--- src/rtl/m_wb_arbiter2.sv ---
// Two-master, one-slave Wishbone classic arbiter with CYC-framed grants,
// round-robin or fixed priority, and an ACK watchdog on the granted strobe.
module m_wb_arbiter2 #(
    parameter int unsigned TMOBITS   = 4,
    parameter bit          FIXEDPRIO = 1'b0
) (
    input  logic        CLK_I,
    input  logic        RST_I,
    input  logic        m0_CYC_I,
    input  logic        m0_STB_I,
    input  logic        m0_WE_I,
    input  logic [31:0] m0_ADR_I,
    input  logic [31:0] m0_DAT_I,
    input  logic [3:0]  m0_SEL_I,
    output logic        m0_ACK_O,
    output logic [31:0] m0_DAT_O,
    input  logic        m1_CYC_I,
    input  logic        m1_STB_I,
    input  logic        m1_WE_I,
    input  logic [31:0] m1_ADR_I,
    input  logic [31:0] m1_DAT_I,
    input  logic [3:0]  m1_SEL_I,
    output logic        m1_ACK_O,
    output logic [31:0] m1_DAT_O,
    output logic        CYC_O,
    output logic        STB_O,
    output logic        WE_O,
    output logic [31:0] ADR_O,
    output logic [31:0] DAT_O,
    output logic [3:0]  SEL_O,
    input  logic        ACK_I,
    input  logic [31:0] DAT_I,
    output logic [1:0]  gnt_o,
    output logic        tmo_o
);

    typedef enum logic [1:0] {
        IDLE = 2'b00,
        GNT0 = 2'b01,
        GNT1 = 2'b10
    } state_t;

    state_t               state;
    state_t               state_nxt;
    logic                 last_gnt;
    logic                 last_gnt_nxt;
    logic [TMOBITS-1:0]   wd_cnt;
    logic                 wd_fire;

    // State register; last_gnt=1 makes master 0 win the first contention.
    always_ff @(posedge CLK_I) begin
        if (!RST_I) begin
            state    <= IDLE;
            last_gnt <= 1'b1;
        end else begin
            state    <= state_nxt;
            last_gnt <= last_gnt_nxt;
        end
    end

    // Next-state: grants last a whole CYC frame, always via one IDLE cycle.
    always_comb begin
        state_nxt    = state;
        last_gnt_nxt = last_gnt;
        case (state)
            IDLE: begin
                if (m0_CYC_I && m1_CYC_I) begin
                    if (FIXEDPRIO || last_gnt) begin
                        state_nxt    = GNT0;
                        last_gnt_nxt = 1'b0;
                    end else begin
                        state_nxt    = GNT1;
                        last_gnt_nxt = 1'b1;
                    end
                end else if (m0_CYC_I) begin
                    state_nxt    = GNT0;
                    last_gnt_nxt = 1'b0;
                end else if (m1_CYC_I) begin
                    state_nxt    = GNT1;
                    last_gnt_nxt = 1'b1;
                end
            end
            GNT0:    if (!m0_CYC_I) state_nxt = IDLE;
            GNT1:    if (!m1_CYC_I) state_nxt = IDLE;
            default: state_nxt = IDLE;
        endcase
    end

    // Slave-side forwarding of the granted master; all zero when idle.
    always_comb begin
        CYC_O = 1'b0;
        STB_O = 1'b0;
        WE_O  = 1'b0;
        ADR_O = '0;
        DAT_O = '0;
        SEL_O = '0;
        case (state)
            GNT0: begin
                CYC_O = m0_CYC_I;
                STB_O = m0_STB_I;
                WE_O  = m0_WE_I;
                ADR_O = m0_ADR_I;
                DAT_O = m0_DAT_I;
                SEL_O = m0_SEL_I;
            end
            GNT1: begin
                CYC_O = m1_CYC_I;
                STB_O = m1_STB_I;
                WE_O  = m1_WE_I;
                ADR_O = m1_ADR_I;
                DAT_O = m1_DAT_I;
                SEL_O = m1_SEL_I;
            end
            default: ;
        endcase
    end

    // Watchdog counts consecutive unacknowledged strobe cycles; wraps on fire.
    always_ff @(posedge CLK_I) begin
        if (!RST_I) begin
            wd_cnt <= '0;
        end else if (state == IDLE || !STB_O || ACK_I) begin
            wd_cnt <= '0;
        end else begin
            wd_cnt <= wd_cnt + TMOBITS'(1);
        end
    end

    assign wd_fire = (&wd_cnt) & STB_O & ~ACK_I;
    assign tmo_o   = wd_fire;
    assign gnt_o   = {state == GNT1, state == GNT0};

    assign m0_ACK_O = (state == GNT0) & (ACK_I | wd_fire);
    assign m1_ACK_O = (state == GNT1) & (ACK_I | wd_fire);
    assign m0_DAT_O = (state == GNT0 && wd_fire) ? 32'h0 : DAT_I;
    assign m1_DAT_O = (state == GNT1 && wd_fire) ? 32'h0 : DAT_I;

endmodule

--- config.mk ---
export PLATFORM = asap7
export DESIGN_NAME = m_wb_arbiter2
export DESIGN_NICKNAME = d
export VERILOG_FILES = /design/src/rtl/m_wb_arbiter2.sv
export SDC_FILE = /design/constraint.sdc
export NUM_CORES = 1
export LEC_CHECK = 0
export ABC_AREA = 1
export ABC_CLOCK_PERIOD_IN_PS = 280
export BUFFER_PORTS_ARGS = -buffer_cell BUFx2_ASAP7_75t_R
export CAP_MARGIN = 20
export CORE_MARGIN = 1
export CORE_UTILIZATION = 35
export CORNER = BC
export DETAILED_ROUTE_END_ITERATION = 7
export PLACE_DENSITY = 0.84
export SLEW_MARGIN = 0
export SYNTH_ARGS = -nofsm -noshare
export SYNTH_HDL_FRONTEND = slang
export SYNTH_SLANG_ARGS = --single-unit
--- constraint.sdc ---
# times in ps, capacitances in fF
create_clock -name CLK_I -period 280 [get_ports CLK_I]
set_input_delay 28 -clock CLK_I [delete_from_list [all_inputs] [get_ports CLK_I]]
set_output_delay 28 -clock CLK_I [all_outputs]
set_load 0.5 [all_outputs]
# Word level (Yosys, flattened, before mapping)

Index checks and enable logic that the tools add are counted.
Widths: inputs -> output; s select.

Register bits: 7
Input port bits: 177
Output and inout bits: 140
Word-level logic and storage cells: 47

Add/sub/neg operators: 1
Equality and inequality tests: 5
Mux-type cells: 19
Bitwise operators: 7
Reductions and logical operators: 12

Operator list:

| cell                | number |
|---|---|
| $pmux 32 s2         | 2 |
| $mux 32             | 2 |
| $mux 2              | 6 |
| $pmux 4 s2          | 1 |
| $pmux 1 s2          | 3 |
| $pmux 2 s3          | 1 |
| $add 4x1->4 const B | 1 |
| $and 1x1->1         | 4 |
| $mux 1              | 4 |
| $ne 2x2->1 const B  | 2 |
| $ne 4x4->1 const B  | 1 |
| $reduce_and 4->1    | 1 |
| $logic_and 1x1->1   | 3 |
| $reduce_and 3->1    | 1 |
| $reduce_bool 3->1   | 1 |
| $eq 2x1->1 const B  | 1 |
| $eq 2x2->1 const B  | 1 |
| $logic_not 2->1     | 1 |
| $logic_or 1x1->1    | 2 |
| $not 1->1           | 2 |
| $reduce_and 2->1    | 1 |
| $reduce_or 2->1     | 1 |
| $logic_not 1->1     | 1 |
| $or 1x1->1          | 1 |

# Logic depth before layout (Yosys ltp)

Gate-level depths: netlist (run 1).

Depth in word-level cells: 6
Depth in mapped cells: 8
Gate-level depth less buffers: 6

# Worst setup path before layout (run 1)

No wires, ideal clock.

Path kind: register to output
Start: reg state[1]
End: out m0_DAT_O[10]
Arrival time: 150.9 ps
Required time: 252.0 ps
Path slack: 101.1 ps
Cell stages (with the launch flop): 9
Buffers on the path: 2
Cells stage by stage: DFFHQNx1 > INVx2 > NAND2x2 > NOR2x1 > OAI21x1 > NOR2x1 > BUFx10 > BUFx12f > AOI21x1

Cells in the longest elaborated chain, start to end: 6
Elaborated cells on any way between the ends: 7
Classes of those cells: eq/ne: 2; mux: 2; bitwise: 2; reduce/logical: 1

RTL lines:

| item                                     | RTL line | RTL |
|---|---|---|
| from (decl)                              | 43       | `state_t state;` |
| from (signal assigned)                   | 56       | `state <= state_nxt;` |
| $eq 2x2->1 or $eq 2x1->1 (tied branches) | 97, 135  |  |
| $pmux 1 s2                               | 97       | `case (state)` |
| $and 1x1->1 (2 in series)                | 129      | `assign wd_fire = (&wd_cnt) & STB_O & ~ACK_I;` |
| $logic_and 1x1->1 *                      | 135      | `assign m0_DAT_O = (state == GNT0 && wd_fire) ? 32'h0 : DAT_I;` |
| $mux 32 *                                | 135      |  |
| to (decl)                                | 16       | `output logic [31:0] m0_DAT_O,` |

Every way passes the cells marked *; elsewhere a longest branch is shown, timed or not.

# Worst setup path after layout (run 1)

Start: reg state[0]
End: out ADR_O[9]

Cells in the longest elaborated chain, start to end: 2
Elaborated cells on any way between the ends: 3
Classes of those cells: eq/ne: 2; mux: 1

RTL lines:

| item                                     | RTL line | RTL |
|---|---|---|
| $eq 2x2->1 or $eq 2x1->1 (tied branches) | 97       |  |
| $pmux 32 s2 *                            | 97       |  |
| to (decl)                                | 28       | `output logic [31:0] ADR_O,` |

Marks and branches as above.

==> results of run 1 <==
==> area by class of cell <==
| cell class | instances | area [sq um] | share of cell area (%) |
|---|---|---|---|
| clock buffers | 4 | 0.292 | 0.579 |
| inverters | 44 | 1.98 | 3.94 |
| multi-input cells | 166 | 20.1 | 40.0 |
| flip-flops and latches | 7 | 2.04 | 4.05 |
| well taps | 64 | 1.87 | 3.70 |
| repair buffers | 325 | 24.1 | 47.7 |
==> registers in the layout, summed over array words and instances (netlist names) <==
signal	count
wd_cnt	4
last_gnt	1
state	2
==> final timing paths <==
kind             from        to  cells past startpoint
max          state[0]  ADR_O[9]                      6
min             RST_I  last_gnt                      2
max reg2reg  state[1]  state[1]                      6
min reg2reg  last_gnt  last_gnt                      2
==> stage by stage <==
step	cell area (sq um)	worst slack [ps]
final	50.4	24.0
after detailed placement	50.1	57.9
after floorplan	27.3	101
after global routing	50.4	18.3
after global placement	50.1	62.9
after CTS	50.4	27.4
==> per-layer routing <==
| metal | up-vias | global-route usage (%) | routed length, um |
|---|---|---|---|
| M6 | 0 | 0 | 0 |
| M1 | 1481 | - | - |
| M4 | 202 | 7.79 | 210 |
| M7 | - | 0 | 0 |
| M5 | 0 | 8.92 | 166 |
| M2 | 1809 | 25.7 | 403 |
| M3 | 437 | 23.2 | 548 |
==> critical path, stage by stage, from the launching register on <==
cell      delay, ps
DFFHQNx1         50
INVx2            11
NAND2x2          15
INVx2            34
BUFx6f           30
AO22x1           28
BUFx2            14
==> cells in the mapped netlist, types with 2 or more instances <==
| library cell | number |
|---|---|
| AOI21x1 | 69 |
| XNOR2x2 | 2 |
| BUFx2 | 19 |
| BUFx12f | 5 |
| OAI21x1 | 2 |
| NAND2x1 | 7 |
| BUFx3 | 4 |
| NOR2x1 | 7 |
| AO22x1 | 69 |
| OR2x2 | 2 |
| INVx1 | 42 |
| INVx2 | 2 |
| DFFHQNx1 | 7 |
| NAND2x2 | 2 |
| NAND3x1 | 2 |
==> logic make-up after synthesis <==
group                  synth area share (%)
XOR/XNOR                               1.17
buffers and inverters                  19.0
AO/OA/AOI/OAI                          64.3
AND/OR/NAND/NOR                        8.05
flip-flops                             7.47
==> report_power, final <==
group,switching (mW),internal [mW],total [mW]
logic,0.101,0.133,0.234
clock network,0.0137,0.0188,0.0325
registers,0.00258,0.0407,0.0433
total,0.117,0.193,0.310
==> impl_metrics.csv, run 1 <==
group,metric,value,unit
worst_setup_path,worst-r2r-setup-slack,94,ps
worst_setup_path,start_kind,"flop",
cells_and_area,area_delta_synth_final,84.3,%
cells_and_area,layout.cells.non_filler,610,
route,antenna_left,0,
sta,fin_crit_sh,91.4,%
route,wl_per_cell,2.18,um
clocking,cts_setup_buffers,0,
floorplanning,die_h,10.8,um
route,drc,0,
sta,setup_viol,0,
placement,io_buffers,316,
synthesis,ys_types,20,
floorplanning,die_x,10.8,um
synthesis,synth.top_cell.area_share,33.1,%
clocking,htree_levels,1,
placement,gp_congestion,0.595,
min_path,hold_class,"in -> reg",
grt,overflow,0,
sta,hold_viol_final,0,
route,vias,3929,
cells_and_area,layout_commonest_cell,"BUFx2",
sta,rsz0062_at_grt,"no",
route,drt_wl_total,1330,um
power_and_ir_drop,leakage,26.3,nW
cells_and_area,finalNetCount,724,
route,first_pass_iters,3,
clocking,cts_buffers,3,
sta,drv_slew,0,
floorplanning,ios,317,
floorplanning,placementRows,32,
synthesis,ys_ff_latch,7,
floorplanning,die_area,117,sq um
worst_setup_path,path_class,"reg -> out",
worst_setup_path,cp.required,252,ps
clocking,clock-sinks,7,
grt,grt_usage,13.2,%
route,drtIter0Drc,94,
cells_and_area,num_antenna_cells,0,
clocking,clock_latency,27,ps
floorplanning,start_util,35.9,%
cells_and_area,final_cell_mix,"320 x BUFx2, 69 x AO22x1, 69 x AOI21x1",
clocking,cts.clk_slew.worst_paths,11,ps
cells_and_area,final_layout_size_suffix_gt1_share,62.3,%
placement,dpl.cell_count,606,
worst_setup_path,cp_max_fo,40,
worst_setup_path,worstPathArrival,228,ps
grt,grt_pass1_wl,2030,um
synthesis,syn_inst,246,
worst_setup_path,cp-end-kind,"output port",
synthesis,syn_nets,423,
synthesis,synth_flop_cell,"DFFHQNx1",
placement,hpwl,1190,um
cells_and_area,fillers,440,
clocking,cts_tree,"done",
job,max_cap_violations,0,
power_and_ir_drop,p_total,310,uW
sta,worst_clock_skew,1.04,ps
synthesis,ys_warn_count,1,
power_and_ir_drop,power_density,6150,nW/um^2
grt,grt_max_degree,41,
status,status,"finished, final reports clean",
synthesis,yosysSeqAreaShare,7.47,%
floorplanning,core,76.0,sq um
synthesis,netlist_area,27.3,sq um
clocking,clock-root-buffer,"BUFx2",
clocking,cts_resized,0,
sta,final.setup.tns,0,ps
synthesis,syn_area_per_cell,0.111,sq um
route,viasPerCell,6.44,
synthesis,synthTopCellsByArea,"AO22x1 33%, AOI21x1 29%, DFFHQNx1 7.5%",
sta,fin_crit,256,ps
clocking,clk_path_buf_depth,2,
clocking,ctsHoldBuffers,0,
synthesis,yosysTopAreaCell,"AO22x1",
power_and_ir_drop,max-vdd-ir-drop,1.68,mV
sta,max_freq,3.91,GHz
synthesis,synthArstFlopShare,0,%
sta,relSlewSlack,76.4,%
sta,whs,11.4,ps
sta,worst_pin_slew,75.4,ps
grt,grt_pass1_vias,3749,
cells_and_area,utilization,66.3,%
Power figures use the tool's default switching activity.
==> inputs of run 2 (changes only) <==
- PLACE_DENSITY: 0.84 -> 0.87
- SLEW_MARGIN: 0 -> 20
==> impl_metrics.csv, run 2 (synthesis gave the netlist of run 1 again) <==
group,metric,value,unit
status,status,"finished, final reports clean",
route,vias,3840,
cells_and_area,top_register,"wd_cnt",
sta,worst_clock_skew,1.20,ps
route,viasPerCell,6.33,
worst_setup_path,path_class,"reg -> out",
route,first_pass_iters,4,
floorplanning,die_h,10.8,um
floorplanning,die_x,10.8,um
job,max_cap_violations,0,
sta,hold_viol_final,0,
clocking,cts_tree,"done",
clocking,clock-root-buffer,"BUFx2",
cells_and_area,final_cell_mix,"320 x BUFx2, 69 x AO22x1, 69 x AOI21x1",
cells_and_area,layout_commonest_cell,"BUFx2",
cells_and_area,top_regs,"wd_cnt (4), state (2), last_gnt (1)",
sta,rsz0062_at_grt,"no",
sta,worst_pin_slew,137,ps
route,drt_wl_total,1250,um
grt,grt_max_degree,55,
clocking,htree_levels,1,
clocking,clock-sinks,7,
grt,overflow,0,
cells_and_area,final_layout_size_suffix_gt1_share,62.1,%
min_path,hold_class,"in -> reg",
cells_and_area,finalNetCount,721,
worst_setup_path,cp-end-kind,"output port",
grt,grt_usage,12.2,%
cells_and_area,largest_register_ffs,4,
floorplanning,start_util,35.9,%
floorplanning,core,76.0,sq um
cells_and_area,num_antenna_cells,0,
sta,drv_slew,0,
power_and_ir_drop,p_total,308,uW
clocking,cts.clk_slew.worst_paths,11,ps
clocking,clock_latency,27,ps
grt,grt_pass1_wl,1900,um
floorplanning,die_area,117,sq um
route,wl_per_cell,2.07,um
power_and_ir_drop,power_density,6140,nW/um^2
route,antenna_left,0,
worst_setup_path,start_kind,"flop",
placement,gp_congestion,0.596,
route,drtIter0Drc,98,
cells_and_area,area_delta_synth_final,83.6,%
floorplanning,ios,317,
clocking,cts_setup_buffers,0,
route,m2Wirelength,377,um
clocking,ctsHoldBuffers,0,
worst_setup_path,cp_max_fo,28,
clocking,cts_resized,0,
route,m3WireLength,515,um
route,wl_m4,202,um
worst_setup_path,cp.required,252,ps
sta,fin_crit,262,ps
worst_setup_path,worstPathArrival,234,ps
route,drc,0,
sta,fin_crit_sh,93.5,%
clocking,clk_path_buf_depth,2,
placement,io_buffers,316,
power_and_ir_drop,leakage,26.2,nW
grt,grt_pass1_vias,3853,
sta,max_freq,3.82,GHz
sta,relSlewSlack,57.0,%
sta,setup_viol,0,
sta,final.setup.tns,0,ps
floorplanning,placementRows,32,
placement,hpwl,1120,um
power_and_ir_drop,max-vdd-ir-drop,1.52,mV
clocking,cts_buffers,3,
==> run 2: cell type report <==
class                   instances  area [sq um]
fillers                       411          25.9
repair buffers                322          23.9
multi-input cells             166          20.1
flip-flops and latches          7          2.04
inverters                      44          1.98
well taps                      64          1.87
clock buffers                   4         0.292
==> run 2: worst paths after layout <==
| check | start | to | slack (ps) | cells past startpoint |
|---|---|---|---|---|
| min | RST_I | last_gnt | 11 | 2 |
| max | state[1] | m1_DAT_O[23] | 18 | 8 |
| max reg2reg | state[1] | state[1] | 109 | 6 |
| min reg2reg | last_gnt | last_gnt | 48 | 2 |
==> run 2: worst max-delay path, cell delays in order (launching register included) <==
cell and delay, ps:
DFFHQNx1 50, INVx2 11, NAND2x2 14, NOR2x1 12, OAI21x1 14, NOR2x2 30, BUFx6f 32, AOI21x1 14
BUFx2 16
==> run 2: layer usage <==
layer / GRT usage, % / share of wire (%)
M2: 22.3 / 30
M3: 21.8 / 41
M4: 8.26 / 16
M5: 8.51 / 13
M6: 0 / 0
M7: 0 / 0
==> run 2: power by group <==
group	internal (mW)	switching, mW	total (mW)	leakage, nW
combinational	0.132	0.100	0.232	24.9
clock	0.0188	0.0138	0.0325	0.174
sequential	0.0408	0.00260	0.0434	1.12
total	0.191	0.117	0.308	26.2
==> run 2: through the flow <==
step | area [sq um] | cells | util [%] | setup WS [ps] | hold slack (ps)
CTS | 50.2 | 607 | 66.0 | 23.6 | 10.3
global placement | 49.9 | 603 | 65.6 | 58.3 | 40.9
global route | 50.2 | 607 | 66.0 | 11.9 | 9.69
floorplan | 27.3 | 246 | - | 101 | 24.6
finish | 50.2 | 607 | 66.0 | 18.2 | 11.2
detailed placement | 49.9 | 603 | 65.6 | 54.6 | 40.8
